$ cat src/rtl/control_pipe.sv
`timescale 1ns/1ps
`default_nettype none
// ============================================================================
// Module   : control_pipe
// Purpose  : Registered, flow-controlled A64 main decoder. Accepts 32-bit
//            instructions over valid/ready, decodes the 16-bit control
//            bundle, buffers {instr, ctl} in a small skid FIFO, holds off
//            load-use hazards after LDUR and supports a single-cycle flush.
// Revision : 1.0  initial release
// ----------------------------------------------------------------------------
// Ports
//   clk          in   1      rising-edge clock
//   rst          in   1      asynchronous active-high reset
//   in_valid     in   1      instruction presented
//   in_ready     out  1      instruction accepted when in_valid && in_ready
//   in_instr     in   32     instruction word
//   flush        in   1      discard buffered and incoming work this cycle
//   out_valid    out  1      FIFO head holds a bundle
//   out_ready    in   1      consumer takes head when out_valid && out_ready
//   out_instr    out  32     instruction word of head
//   out_ctl      out  16     control bundle of head
//   stall_cycles out  CNT_W  saturating count of interlock cycles
// ============================================================================
module control_pipe #(
  parameter int SKID_DEPTH = 2,
  parameter int LOAD_LAT   = 1,
  parameter bit ENABLE_MEM = 1'b1,
  parameter int CNT_W      = 16
) (
  input  logic             clk,
  input  logic             rst,
  input  logic             in_valid,
  output logic             in_ready,
  input  logic [31:0]      in_instr,
  input  logic             flush,
  output logic             out_valid,
  input  logic             out_ready,
  output logic [31:0]      out_instr,
  output logic [15:0]      out_ctl,
  output logic [CNT_W-1:0] stall_cycles
);

  localparam int PTR_W = $clog2(SKID_DEPTH);
  localparam int OCC_W = $clog2(SKID_DEPTH) + 1;

  // Control bundle bit positions
  localparam int B_ILLEGAL    = 15;
  localparam int B_USE_SP     = 14;
  localparam int B_REG_WRITE  = 13;
  localparam int B_ALU_OP_HI  = 12;
  localparam int B_ALU_OP_LO  = 11;
  localparam int B_ALU_SRC    = 10;
  localparam int B_FLAG_WRITE = 9;
  localparam int B_MEM_WRITE  = 8;
  localparam int B_MEM_TO_REG = 7;
  localparam int B_MEM_READ   = 6;
  localparam int B_NZ_BRANCH  = 5;
  localparam int B_Z_BRANCH   = 4;
  localparam int B_FLAG_BR    = 3;
  localparam int B_UNCOND_BR  = 2;
  localparam int B_REG2LOC    = 1;

  logic [15:0]      dec_ctl;
  logic             reads_rn;
  logic             reads_rm;
  logic             reads_rt;
  logic             is_ldur;
  logic [4:0]       fld_rn;
  logic [4:0]       fld_rm;
  logic [4:0]       fld_rt;

  logic [31:0]      instr_mem [SKID_DEPTH];
  logic [15:0]      ctl_mem   [SKID_DEPTH];
  logic [PTR_W-1:0] wr_ptr;
  logic [PTR_W-1:0] rd_ptr;
  logic [OCC_W-1:0] occupancy;
  logic [1:0]       ld_cnt;
  logic [4:0]       ld_rt;

  logic             full;
  logic             src_hit;
  logic             interlock;
  logic             push;
  logic             pop;

  assign fld_rn = in_instr[9:5];
  assign fld_rm = in_instr[20:16];
  assign fld_rt = in_instr[4:0];

  // First-match decode; also reports which source fields the op reads.
  always_comb begin
    dec_ctl  = '0;
    reads_rn = 1'b0;
    reads_rm = 1'b0;
    reads_rt = 1'b0;
    is_ldur  = 1'b0;
    if (in_instr[31:24] == 8'hB4) begin
      dec_ctl[B_REG2LOC]                  = 1'b1;
      dec_ctl[B_Z_BRANCH]                 = 1'b1;
      dec_ctl[B_ALU_OP_HI:B_ALU_OP_LO]    = 2'b01;
      reads_rt                            = 1'b1;
    end else if (in_instr[31:24] == 8'hB5) begin
      dec_ctl[B_REG2LOC]                  = 1'b1;
      dec_ctl[B_NZ_BRANCH]                = 1'b1;
      dec_ctl[B_ALU_OP_HI:B_ALU_OP_LO]    = 2'b01;
      reads_rt                            = 1'b1;
    end else if (in_instr[31:26] == 6'b000101) begin
      dec_ctl[B_UNCOND_BR]                = 1'b1;
    end else if (in_instr[31:24] == 8'h54 && !in_instr[4]) begin
      dec_ctl[B_FLAG_BR]                  = 1'b1;
    end else if (in_instr[31:23] == 9'h1A5) begin
      dec_ctl[B_REG_WRITE]                = 1'b1;
      dec_ctl[B_ALU_SRC]                  = 1'b1;
    end else if (in_instr[31:21] == 11'h758 && fld_rt == 5'd31) begin
      dec_ctl[B_FLAG_WRITE]               = 1'b1;
      dec_ctl[B_ALU_OP_HI:B_ALU_OP_LO]    = 2'b01;
      reads_rn                            = 1'b1;
      reads_rm                            = 1'b1;
    end else if (in_instr[31:23] == 9'h1A2 || in_instr[31:23] == 9'h122) begin
      dec_ctl[B_ALU_OP_HI:B_ALU_OP_LO]    = 2'b10;
      dec_ctl[B_ALU_SRC]                  = 1'b1;
      dec_ctl[B_USE_SP]                   = 1'b1;
      dec_ctl[B_REG_WRITE]                = 1'b1;
      reads_rn                            = 1'b1;
    end else if (ENABLE_MEM && in_instr[31:21] == 11'h7C2) begin
      dec_ctl[B_MEM_READ]                 = 1'b1;
      dec_ctl[B_MEM_TO_REG]               = 1'b1;
      dec_ctl[B_ALU_SRC]                  = 1'b1;
      dec_ctl[B_REG_WRITE]                = 1'b1;
      dec_ctl[B_USE_SP]                   = 1'b1;
      reads_rn                            = 1'b1;
      is_ldur                             = 1'b1;
    end else if (ENABLE_MEM && in_instr[31:21] == 11'h7C0) begin
      dec_ctl[B_MEM_WRITE]                = 1'b1;
      dec_ctl[B_REG2LOC]                  = 1'b1;
      dec_ctl[B_ALU_SRC]                  = 1'b1;
      dec_ctl[B_USE_SP]                   = 1'b1;
      reads_rn                            = 1'b1;
      reads_rt                            = 1'b1;
    end else begin
      dec_ctl[B_ILLEGAL]                  = 1'b1;
    end
  end

  // X31 is the zero/SP register and never creates a dependency.
  assign src_hit = (reads_rn && fld_rn != 5'd31 && fld_rn == ld_rt) ||
                   (reads_rm && fld_rm != 5'd31 && fld_rm == ld_rt) ||
                   (reads_rt && fld_rt != 5'd31 && fld_rt == ld_rt);

  assign interlock = (ld_cnt != 2'd0) && in_valid && src_hit;
  assign full      = (occupancy == OCC_W'(SKID_DEPTH));
  assign in_ready  = !full && !interlock && !rst;
  assign push      = in_valid && in_ready && !flush;
  assign out_valid = (occupancy != '0);
  assign pop       = out_valid && out_ready;

  // Head is read straight from FIFO storage; forced to zero when empty so
  // reset and flush present a clean all-zero bundle.
  assign out_instr = out_valid ? instr_mem[rd_ptr] : 32'd0;
  assign out_ctl   = out_valid ? ctl_mem[rd_ptr]   : 16'd0;

  // Storage needs no reset: contents are qualified by occupancy.
  always_ff @(posedge clk) begin
    if (push) begin
      instr_mem[wr_ptr] <= in_instr;
      ctl_mem[wr_ptr]   <= dec_ctl;
    end
  end

  always_ff @(posedge clk or posedge rst) begin
    if (rst) begin
      wr_ptr       <= '0;
      rd_ptr       <= '0;
      occupancy    <= '0;
      ld_cnt       <= 2'd0;
      ld_rt        <= 5'd0;
      stall_cycles <= '0;
    end else begin
      // Stall accounting survives flush.
      if (interlock && stall_cycles != {CNT_W{1'b1}}) begin
        stall_cycles <= stall_cycles + CNT_W'(1);
      end
      if (flush) begin
        wr_ptr    <= '0;
        rd_ptr    <= '0;
        occupancy <= '0;
        ld_cnt    <= 2'd0;
      end else begin
        if (push) begin
          wr_ptr <= wr_ptr + PTR_W'(1);
        end
        if (pop) begin
          rd_ptr <= rd_ptr + PTR_W'(1);
        end
        if (push && !pop) begin
          occupancy <= occupancy + OCC_W'(1);
        end else if (!push && pop) begin
          occupancy <= occupancy - OCC_W'(1);
        end
        // A newer load always replaces the tracked one.
        if (push && is_ldur && fld_rt != 5'd31) begin
          ld_rt  <= fld_rt;
          ld_cnt <= 2'(LOAD_LAT);
        end else if (ld_cnt != 2'd0) begin
          ld_cnt <= ld_cnt - 2'd1;
        end
      end
    end
  end

endmodule
`default_nettype wire

$ cat config.mk
export PLATFORM = ihp-sg13g2
export DESIGN_NAME = control_pipe
export DESIGN_NICKNAME = d
export VERILOG_FILES = /design/src/rtl/control_pipe.sv
export SDC_FILE = /design/constraint.sdc
export NUM_CORES = 1
export LEC_CHECK = 0
export CAP_MARGIN = 10
export CORE_ASPECT_RATIO = 2
export CORE_MARGIN = 22
export CORE_UTILIZATION = 50
export DETAILED_ROUTE_END_ITERATION = 7
export DONT_BUFFER_PORTS = 1
export PLACE_DENSITY = 0.72
export SLEW_MARGIN = 20
export SYNTH_ARGS = -nofsm -noshare
export SYNTH_HDL_FRONTEND = slang
export SYNTH_SLANG_ARGS = --single-unit
$ cat constraint.sdc
create_clock -name clk -period 5 [get_ports clk]
set_clock_uncertainty 0.1 [all_clocks]
set_input_delay 0.75 -clock clk [delete_from_list [all_inputs] [get_ports clk]]
set_output_delay 0.75 -clock clk [all_outputs]
set_load 0.02 [all_outputs]
* Word-level counts from Yosys, hierarchy flattened *
Memories as Yosys holds them, arrays and structs flattened.
Index checks and enable logic that the tools add are counted.

storage, ports and cells
  register bits after elaboration = 27
  memories = 2
  bits of input ports = 37
  output and inout port bits = 66
  memory bits (writable) = 94
  word-level logic and storage cells = 147

memory list
  memory     depth  width  read ports  clocked after Yosys merged registers in  write ports  line  text
  instr_mem  2      32     1           0                                        1            72    logic [31:0] instr_mem [SKID_DEPTH];
  ctl_mem    2      15     1           0                                        1            73    logic [15:0] ctl_mem [SKID_DEPTH];

operators by class
  muxes and demuxes = 76
  equal/unequal tests = 19
  reductions and logical operators = 37
  bitwise operators = 1
  $add $sub $neg = 6

operators with widths
  operator                                                            number
  1-bit two-way mux                                                   48
  11-bit == test, second input constant                               3
  2-bit two-way mux                                                   16
  32-bit two-way mux                                                  1
  9-bit == test, second input constant                                3
  1-bit logical AND                                                   20
  10-bit two-way mux                                                  2
  16-bit by 1-bit adder with 16-bit output, second input constant     1
  8-bit == test, second input constant                                2
  16-bit two-way mux                                                  1
  16-bit inequality test, second input constant                       1
  5-bit == test                                                       3
  3-bit two-way mux                                                   5
  5-bit inequality test, second input constant                        3
  8-bit by 7-bit == test with 1-bit output, second input constant     1
  2-bit nonzero test                                                  4
  1-bit logical NOT                                                   7
  6-bit by 3-bit == test with 1-bit output, second input constant     1
  6-bit two-way mux                                                   1
  3-bit nonzero test                                                  2
  5-bit == test, second input constant                                1
  5-bit two-way mux                                                   1
  4-bit two-way mux                                                   1
  2-bit by 1-bit subtractor with 2-bit output, second input constant  2
  6 further kinds                                                     9

* Depth between registers and ports, before layout *
Gate-level depths: netlist (run 1).

  depth in word-level cells = 25
  gate-level depth with buffers = 12
  mapped depth without buffers = 7

* Least setup slack after synthesis (run 1) *
Ideal clock, no wire load.

  kind = input to output
  start = input in_instr[26]
  end = output in_ready
  path slack = 2,395 ps
  required time = 4,150 ps
  buffers on the path = 2
  cell stages on the path = 8
  arrival = 1,755 ps
  path through = buf_4 or4_1 or2_1 o21ai_1 a22oi_1 a21oi_2 buf_2 nor2_1

on the way
  word-level cells in the longest chain between the ends = 18
  elaborated cells on any way between the ends = 48
  classes of those cells = eq/ne (10); mux (23); reduce/logical (15)

ends and longest elaborated chain
  what                               line  text
  start: declaration                 34    input logic [31:0] in_instr,
  11-bit == test                     133   end else if (ENABLE_MEM && in_instr[31:21] == 11'h7C0) begin
  1-bit two-way mux                  133
  1-bit two-way mux                  125   end else if (ENABLE_MEM && in_instr[31:21] == 11'h7C2) begin
  1-bit two-way mux                  119   end else if (in_instr[31:23] == 9'h1A2 || in_instr[31:23] == 9'h122) begin
  1-bit two-way mux                  114   end else if (in_instr[31:21] == 11'h758 && fld_rt == 5'd31) begin
  1-bit two-way mux                  111   end else if (in_instr[31:23] == 9'h1A5) begin
  1-bit two-way mux                  109   end else if (in_instr[31:24] == 8'h54 && !in_instr[4]) begin
  1-bit two-way mux                  107   end else if (in_instr[31:26] == 6'b000101) begin
  1-bit two-way mux                  102   end else if (in_instr[31:24] == 8'hB5) begin
  1-bit two-way mux                  97    if (in_instr[31:24] == 8'hB4) begin
  1-bit logical AND (2 in series)    146   assign src_hit = (reads_rn && fld_rn != 5'd31 && fld_rn == ld_rt) ||
  1-bit logical OR                   146
  1-bit logical OR *                 147   (reads_rm && fld_rm != 5'd31 && fld_rm == ld_rt) ||
  1-bit logical AND *                150   assign interlock = (ld_cnt != 2'd0) && in_valid && src_hit;
  1-bit logical NOT *                152   assign in_ready = !full && !interlock && !rst;
  1-bit logical AND * (2 in series)  152
  end: declaration                   33    output logic in_ready,

Mark *: on every way between the ends. The rest lies on a longest branch, timed or not.

* Worst setup path after layout (run 1) *
  start = input in_instr[2]
  end = memory instr_mem[1][22]

on the way
  word-level cells in the longest chain between the ends = 20
  elaborated cells on any way between the ends = 38
  classes of those cells = eq/ne (3); mux (20); reduce/logical (15)

ends and longest elaborated chain
  what                                                line      text
  5-bit == test                                       114
  1-bit logical AND                                   114
  1-bit two-way mux                                   114
  1-bit two-way mux                                   111
  1-bit two-way mux                                   109
  1-bit two-way mux                                   107
  1-bit two-way mux                                   102
  1-bit two-way mux                                   97
  1-bit logical AND (on tied branches) (2 in series)  146, 147
  1-bit logical OR                                    146
  1-bit logical OR *                                  147
  1-bit logical AND *                                 150
  1-bit logical NOT *                                 152
  1-bit logical AND * (2 in series)                   152
  1-bit logical AND * (2 in series)                   153       assign push = in_valid && in_ready && !flush;
  1-bit two-way mux *                                 164       if (push) begin
  1-bit two-way mux (not written as such) *           165       instr_mem[wr_ptr] <= in_instr;
  end: declaration                                    72

Marked as above.

==> run metrics, run 1 <==
sequential share of power 50.0%; Worst Max-Slew Pin Slew 0.532 ns; global route overflow 0; diode count 0; sequential share of the synthesized area 52.3%; crit start category primary input; critical path fanouts, max 8; CTS Buffer Depth 3; critical path type primary input to flip-flop; vias per cell 5.94; Top delay family on crit path simple AND/OR/NAND/NOR gates; dpl ws 1.86 ns; Netlist cell types 39; cell mode on critical path buf_1; Net Sw Power 0.000509 W; Port Buffers 0; Starting Density 51.0%; final RePlAce weighted congestion 0.530; Die ar. 38,100 µm²; YS warnings 1; setup bufs post-CTS 0; # IOs 103; # fillers 1,121; global-route usage over all layers 7.69%; Taps Inserted 0; Fmax 350 MHz; arrival time at the worst endpoint 3.00 ns; post-route minimum period 2.86 ns; CP startpoint in_instr[2]; Vias 4,155; Yosys top cell area share 52.3%; Comb pwr share 6.3%; Worst-path clk slew 0.02 ns; vias in the first global route 4,304; first-pass GRT wire length 31,600 µm; max incr delay on CP 0.40 ns; max-fanout violation count 1; status finished, violations left; Clock Sinks 119; drt total wl 21,100 µm; root buffer cell buf_8; critical-path cell list and2_1 > nand4_1 > and4_1 > and2_1 > a221oi_1 > nand3_1 > buf_1 > buf_1 > buf_1 > mux2_1; Slowest cell on crit path a221oi_1; CTS tree built; Synth Register Bits 119; TritonCTS Buffers 49; Clock Power Share 43.7%; Clock Latency Late Sink 0.36 ns; Slew headroom 78.8%; num rows 55; H-tree depth 5; initial antenna violation count 0; die width 150 µm; die height 255 µm; internal power 0.00251 W; failing checks max-fanout violations; TritonRoute pass-1 iters 4; RSZ-0062 raised after global routing false; final max-slew violation count 0; syn avg cell area 20.4 µm²; Lkg Pwr 644 nW; Crit path required time 5.14 ns; initial DRC count 202; HP Start ld_cnt[0]; Synth area leaders dfrbpq_1, mux2_1, a21oi_1; Synth area leader dfrbpq_1; total of max-cap violations 0; Sw Ratio 16.8%; fin nets 730; Final WS setup 2.14 ns; power per standard cell area 234 nW/µm²; ys flop type dfrbpq_1; fraction of layout instances using a drive strength above 1 9.14%; Final TNS setup 0 ns; Worst setup EP type flip-flop; Mapped Cells 547; Syn Std Cell Area 11,100 µm²; count leader, synth dfrbpq_1; Final Hold Fails 0; Layout Area Growth over Synthesis 16.2%; Detailed Place HPWL 16,500 µm; worst hold margin 0.203 ns; CTS-repair resized insts 0; wire per inst 30.1 µm; largest net degree at the start of global routing 17; Final period util 57.2%; setup violators final 0; DRC viols 0; # hold bufs at CTS 0; min-delay worst type flip-flop to flip-flop; reg-to-reg startpoint ld_rt[3]; Post-synth top cells dfrbpq_1, mux2_1, nand2_1; Core Region 21,900 µm²; DRT antenna net count 0; VDD IR max 2.68 mV; number of buffers and inverters on the critical path 3
-- sequential cells by signal (all words and copies together), names as in the netlist --
signal	count
wr_ptr	1
ld_rt	5
ld_cnt	2
ctl_mem	28
rd_ptr	1
instr_mem	64
stall_cycles	16
occupancy	2
-- power by group through the flow --
stage	Clock, W	Sequential (W)	Combinational, W
4_1_cts	0.00133	0.00151	0.000192
2_1_floorplan	0	0.00150	0.000171
3_5_place_dp	0	0.00152	0.000189
3_3_place_gp	0	0.00152	0.000184
6_report	0.00132	0.00151	0.000192
5_1_grt	0.00138	0.00152	0.000211
-- logic make-up after synthesis --
group / share of synthesized area (%)
and+or+nand+nor: 15.3
muxes: 16.3
other: 0.130
buffers and inverters: 6.86
DFF: 52.3
xor gates and xnor gates: 3.78
AOI/OAI and AO/OA: 5.31
-- metal layers --
| layer | track usage, % | up-vias | share of wire, % | wire (µm) |
|---|---|---|---|---|
| Metal3 | 10.7 | 76 | 39 | 8260 |
| Metal1 | - | 2177 | - | - |
| Metal2 | 21.2 | 1900 | 58 | 12300 |
| Metal4 | 0.0599 | 2 | 2.4 | 506 |
| Metal5 | 0 | - | 0.12 | 26 |
-- worst register-to-register path, stage by stage (launching register included) --
cell	delay, ns
dfrbpq_1	0.26
nand4_1	0.17
nand3_1	0.08
a21oi_1	0.10
a21o_1	0.14
a221oi_1	0.41
nand3_1	0.38
buf_1	0.24
buf_1	0.22
buf_1	0.23
mux2_1	0.18
-- area by class of cell --
| class | count | area [µm²] | share of cell area [%] |
|---|---|---|---|
| clock inverters | 9 | 49.0 | 0.379 |
| clock buffers | 49 | 1500 | 11.6 |
| inverters | 8 | 43.5 | 0.336 |
| multi-input cells | 379 | 4530 | 35.0 |
| repair buffers | 43 | 312 | 2.41 |
| flip-flops and latches | 119 | 5830 | 45.0 |
| tie cells | 93 | 675 | 5.22 |
-- cell usage in the layout (no fill, tap or decap), types with 5 or more instances in the layout --
cell and n:
nor2b_1 5, inv_1 17, nor2_1 12, and2_1 10, xnor2_1 26, tiehi 92, buf_16 16, nand4_1 11
buf_8 33, a21oi_1 54, nand2_1 57, dfrbpq_1 119, nor4_1 5, nand3_1 12, mux2_2 8, buf_1 43
nand2b_1 50, mux2_1 91
-- stage by stage --
stage | total power, W | util [%] | area, µm² | cells
after CTS | 0.00304 | 59.2 | 12900 | 700
after detailed placement | 0.00171 | 52.1 | 11400 | 642
final | 0.00302 | 59.2 | 12900 | 700
after floorplan | 0.00167 | - | 11800 | 638
after global placement | 0.00170 | 52.1 | 11400 | 642
after global routing | 0.00311 | 59.2 | 12900 | 700
-- worst paths after layout --
path,to,slack [ns],cells after the start
max in group asynchronous,stall_cycles[14],3.81,3
setup reg to reg,instr_mem[1][22],2.37,10
setup / recovery,instr_mem[1][22],2.14,10
hold / removal,ld_cnt[0],0.20,1
hold reg to reg,ld_cnt[0],0.20,1
min in group asynchronous,occupancy[1],0.49,1
Note: power is estimated with default switching activity, not from simulation.
==> inputs of run 2 (changes only) <==
Settings changed: ABC_AREA set to 1, PLACE_DENSITY 0.72 to 0.74.
Clock period 5 ns to 2.5 ns, I/O delays scaled along.
==> run metrics, run 2 <==
status finished, violations left; failing checks max-fanout violations; largest net degree at the start of global routing 17; Synth area leaders dfrbpq_1, o21ai_1, nand2_1; Synth Register Bits 119; Taps Inserted 0; Largest regs instr_mem (64), ctl_mem (28), stall_cycles (16); setup violators final 0; DP Area 11,800 µm²; max reg flops 64; vias in the first global route 5,072; max incr delay on CP 0.38 ns; max-fanout violation count 1; most common cell after layout, fill and taps aside nand2_1; die height 255 µm; power per standard cell area 536 nW/µm²; syn avg cell area 14.6 µm²; die width 149 µm; Detailed Place HPWL 17,500 µm; DRT antenna net count 0; critical path fanouts, max 8; GR Util Metal2 21.1%; TritonRoute pass-1 iters 4; VDD IR max 9.83 mV; Clock Latency Late Sink 0.37 ns; final instance area 13,500 µm²; YS warnings 1; H-tree depth 5; Final WS setup 0.391 ns; critical-path cell list nor2_1 > inv_1 > buf_1 > buf_2 > o21ai_1 > a21oi_1; final RePlAce weighted congestion 0.528; arrival time at the worst endpoint 1.63 ns; Post-synth top cells nand2_1, o21ai_1, dfrbpq_1; Starting Density 50.9%; Final TNS setup 0 ns; post-synthesis mux area share 0%; Final period util 84.4%; Largest Register instr_mem; Metal3 Use GR 12.0%; dpl ws 0.200 ns; initial antenna violation count 0; crit start category flip-flop; Yosys top cell area share 52.4%; Worst-path clk slew 0.02 ns; Vias 5,130; drt total wl 22,200 µm; num rows 55; Fmax 474 MHz; diode count 0; Syn Std Cell Area 11,100 µm²; WP depth 6; critical path type flip-flop to primary output; # IOs 103; largest family of logic cells by synthesized area simple AND/OR/NAND/NOR gates; CTS tree built; Layout Area Growth over Synthesis 21.1%; Synth area leader dfrbpq_1; TritonCTS Buffers 49; root buffer cell buf_8; ys flop type dfrbpq_1; global route overflow 0; simple-gate share of the synthesized area 18.5%; Worst setup EP type primary output; Top delay family on crit path buffers and inverters; Slew headroom 81.6%; count leader, synth nand2_1; RSZ-0062 raised after global routing false; wire per inst 23.7 µm; fin nets 964; Clock Sinks 119; commonest cells after routing, fill and taps aside nand2_1, o21ai_1, inv_1, dfrbpq_1, tiehi; Final Hold Fails 0; min-delay worst type primary input to flip-flop; Core Region 21,900 µm²; vias per cell 5.49; initial DRC count 215; worst hold stages 2; XOR/XNOR share of the synthesized area 2.48%; total of max-cap violations 0; Netlist cell types 26; Port Buffers 0; final max-slew violation count 0; Worst Max-Slew Pin Slew 0.461 ns; Lkg Pwr 598 nW; compound-gate portion of the synthesized area 16.9%; post-route minimum period 2.11 ns; Mapped Cells 763; CTS Buffer Depth 3; most used routing layer Metal2; Die ar. 38,100 µm²; first-pass GRT wire length 34,100 µm; fraction of layout instances using a drive strength above 1 7.71%; Slowest cell on crit path a21oi_1; sequential share of the synthesized area 52.4%; Metal4 usage 0.168%; Crit path required time 2.03 ns; DRC viols 0; number of buffers and inverters on the critical path 3; Register-to-Register Path Depth 11; global-route usage over all layers 8.08%
[run 2: cell type report]
cell class | count | area, µm²
clock buffer | 49 | 1500
tie | 93 | 675
fill | 1162 | 8390
timing repair buffer | 70 | 581
multi-input combinational | 482 | 4210
sequential | 119 | 5830
clock inverter | 9 | 49.0
inverter | 112 | 613
[run 2: power breakdown]
group | internal, W | switching (W) | total, W
combinational | 0.000320 | 0.000852 | 0.00117
clock | 0.00190 | 0.000743 | 0.00265
sequential | 0.00323 | 0.000171 | 0.00340
total | 0.00545 | 0.00177 | 0.00722
[run 2: worst register-to-register path: stages (launching register included)]
cell,delay (ns)
dfrbpq_1,0.27
nand2_2,0.13
nor3_2,0.16
nand4_1,0.26
nor3_2,0.18
nand4_1,0.24
nor3_2,0.16
nand2b_2,0.11
buf_1,0.15
nand2_2,0.07
nor2_1,0.04
a21oi_1,0.06
[run 2: cells by family (layout without fill, tap and decap cells)]
kind of cell,Yosys count,in the layout
flops,119,119
simple gates,256,256
other cells,2,93
compound gates,207,207
buf+inv,160,240
xor+xnor,19,19
[run 2: routing by layer]
metal | vias up | part of all wire, % | wire length, µm
Metal5 | - | 0.063 | 14
Metal4 | 4 | 3.0 | 666
Metal3 | 103 | 42 | 9340
Metal2 | 2229 | 55 | 12200
Metal1 | 2794 | - | -
[run 2: what timing repair did]
| action | in CTS | in global routing |
|---|---|---|
| setup buffers | 0 | 0 |
| gates resized for setup | 0 | 0 |
| hold buffers | 0 | 4 |
| endpoints found under the hold margin | 0 | 5 |
[run 2: through the flow]
| step | hold slack, ns | power (W) | instances | utilization (%) |
|---|---|---|---|---|
| floorplan | 0.167 | 0.00425 | 854 | - |
| global placement | 0.178 | 0.00456 | 872 | 54.2 |
| detailed placement | 0.181 | 0.00460 | 872 | 54.2 |
| CTS | 0.0116 | 0.00726 | 930 | 61.3 |
| global route | 0.00150 | 0.00754 | 934 | 61.6 |
| finish | 0.0393 | 0.00722 | 934 | 61.6 |
[run 2: worst paths after layout]
check | endpoint | slack (ns) | start
max | out_ctl[6] | 0.39 | occupancy[0]
min | instr_mem[0][7] | 0.04 | in_instr[7]
max reg2reg | stall_cycles[1] | 0.45 | stall_cycles[0]
min reg2reg | ctl_mem[1][3] | 0.19 | ctl_mem[1][3]
max in group asynchronous | ld_rt[2] | 1.81 | rst
min in group asynchronous | stall_cycles[8] | 0.20 | rst
==> inputs of run 3 (changes only) <==
Settings changed: ABC_AREA 1 to 0.
Clock period 2.5 ns to 1.8 ns, I/O delays scaled along.
==> run metrics, run 3 (same netlist as run 1, synthesis figures left out) <==
# fillers 1,004; Port Buffers 0; final max-slew violation count 0; Worst-path clk slew 0.02 ns; Clock Latency Late Sink 0.36 ns; worst hold endpoint ctl_mem[1][7]; die width 150 µm; initial DRC count 220; HP Start in_instr[22]; crit start category flip-flop; Core Region 21,900 µm²; fin nets 806; max reg flops 64; num rows 55; power per standard cell area 601 nW/µm²; Layout Area Growth over Synthesis 27.4%; R2R Path End instr_mem[0][2]; dpl ws -0.0407 ns; DRC viols 0; Die ar. 38,100 µm²; Crit path required time 1.94 ns; Largest Register instr_mem; setup violators final 0; Taps Inserted 0; # IOs 103; vias per cell 5.95; Worst Max-Slew Pin Slew 0.336 ns; commonest cells after routing, fill and taps aside dfrbpq_1, tiehi, mux2_1; TritonCTS Buffers 49; fraction of layout instances using a drive strength above 1 13.9%; max-fanout violation count 1; largest net degree at the start of global routing 17; Fmax 558 MHz; CTS Buffer Depth 3; first-pass GRT wire length 35,000 µm; Register-to-Register Path Depth 12; final RePlAce weighted congestion 0.535; fin cells 776; most common cell after layout, fill and taps aside dfrbpq_1; worst hold stages 2; DP Area 11,700 µm²; Worst setup EP type flip-flop; post-route minimum period 1.79 ns; min-delay worst type primary input to flip-flop; Final period util 99.5%; vias in the first global route 4,675; dpl cells 667; H-tree depth 5; Largest regs instr_mem (64), ctl_mem (28), stall_cycles (16); arrival time at the worst endpoint 1.93 ns; wire per inst 30.5 µm; Final WS setup 0.00845 ns; failing checks max-fanout violations; Lkg Pwr 600 nW; diode count 0; VDD IR max 12.6 mV; r2r setup slk 0.008 ns; CP startpoint ld_rt[3]; initial antenna violation count 0; root buffer cell buf_8; final instance area 14,200 µm²; critical path type flip-flop to flip-flop; Slew headroom 86.6%; global-route usage over all layers 8.52%; Detailed Place HPWL 16,700 µm; die height 255 µm; Clock Sinks 119; RSZ-0062 raised after global routing true; TritonRoute pass-1 iters 4; total of max-cap violations 0; Final Hold Fails 0; critical path fanouts, max 8; fin util 64.9%; DRT antenna net count 0; Vias 4,618; status finished, violations left; CTS tree built; drt total wl 23,600 µm; global route overflow 0; reg-to-reg startpoint ld_rt[3]; Starting Density 51.0%; Final TNS setup 0 ns
-- run 3: cell types whose count changed in the layout (fill, tap and decap cells not counted), sizes merged, moves of 12 or more --
| cell | previous run | this run |
|---|---|---|
| xnor2 | 14 | 26 |
| nand2b | 2 | 50 |
| o21ai | 149 | 4 |
| nand2 | 158 | 57 |
| inv | 121 | 17 |
| nand3 | 33 | 12 |
| buf | 115 | 133 |
| mux2 | 0 | 99 |
| dlygate4sd3 | 4 | 35 |
| nor2 | 28 | 12 |
-- run 3: repair_timing --
action | 4_1_cts | 5_1_grt
setup endpoints to repair | 73 | 107
gates cloned | 0 | 0
hold buffers | 35 | 0
endpoints found under the hold margin | 77 | 0
gates resized for setup | 6 | 35
pin swaps | 3 | 11
setup buffers | 2 | 14
-- run 3: routing by layer --
layer | vias to the layer above | GRT usage (%) | wire, µm | part of all wire (%)
Metal2 | 2166 | 22.9 | 13500 | 57
Metal4 | 3 | 0.683 | 765 | 3.2
Metal3 | 116 | 11.8 | 9370 | 40
Metal5 | - | 0 | 30 | 0.13
Metal1 | 2333 | - | - | -
-- run 3: final cells by class --
class,instances,area [µm²],area share [%]
flip-flops and latches,119,5840,41.2
clock inverters,9,49.0,0.345
repair buffers,119,1520,10.7
tie cells,93,675,4.76
inverters,8,43.5,0.307
clock buffers,49,1500,10.6
multi-input cells,379,4550,32.1
-- run 3: power breakdown --
group / internal, W / switching, W / total [W]
combinational: 0.000341 / 0.000289 / 0.000631
sequential: 0.00406 / 0.000142 / 0.00421
clock: 0.00264 / 0.00104 / 0.00369
total: 0.00705 / 0.00147 / 0.00852
-- run 3: worst max path at each step --
stage	endpoint	cells past startpoint	slack [ns]
2_1_floorplan	instr_mem[0][10]	12	0.05
3_3_place_gp	instr_mem[0][11]	9	-0.007
3_5_place_dp	instr_mem[0][13]	9	-0.04
4_1_cts	ctl_mem[1][13]	11	0.01
5_1_grt	instr_mem[0][11]	12	-0.07
6_report	instr_mem[0][2]	12	0.008
-- run 3: through the flow --
step / power (W) / hold WS (ns)
3_3_place_gp: 0.00474 / 0.193
3_5_place_dp: 0.00476 / 0.207
5_1_grt: 0.00875 / 0.0267
2_1_floorplan: 0.00465 / 0.178
4_1_cts: 0.00852 / 0.0215
6_report: 0.00852 / 0.0404
-- run 3: critical path: stages (launching register included) --
cell,delay (ns)
dfrbpq_2,0.22
nand4_1,0.16
nand3_1,0.09
a21oi_2,0.08
buf_1,0.08
a21o_1,0.10
a221oi_1,0.21
buf_1,0.12
nand3b_1,0.08
buf_4,0.10
buf_8,0.09
buf_8,0.09
mux2_1,0.14
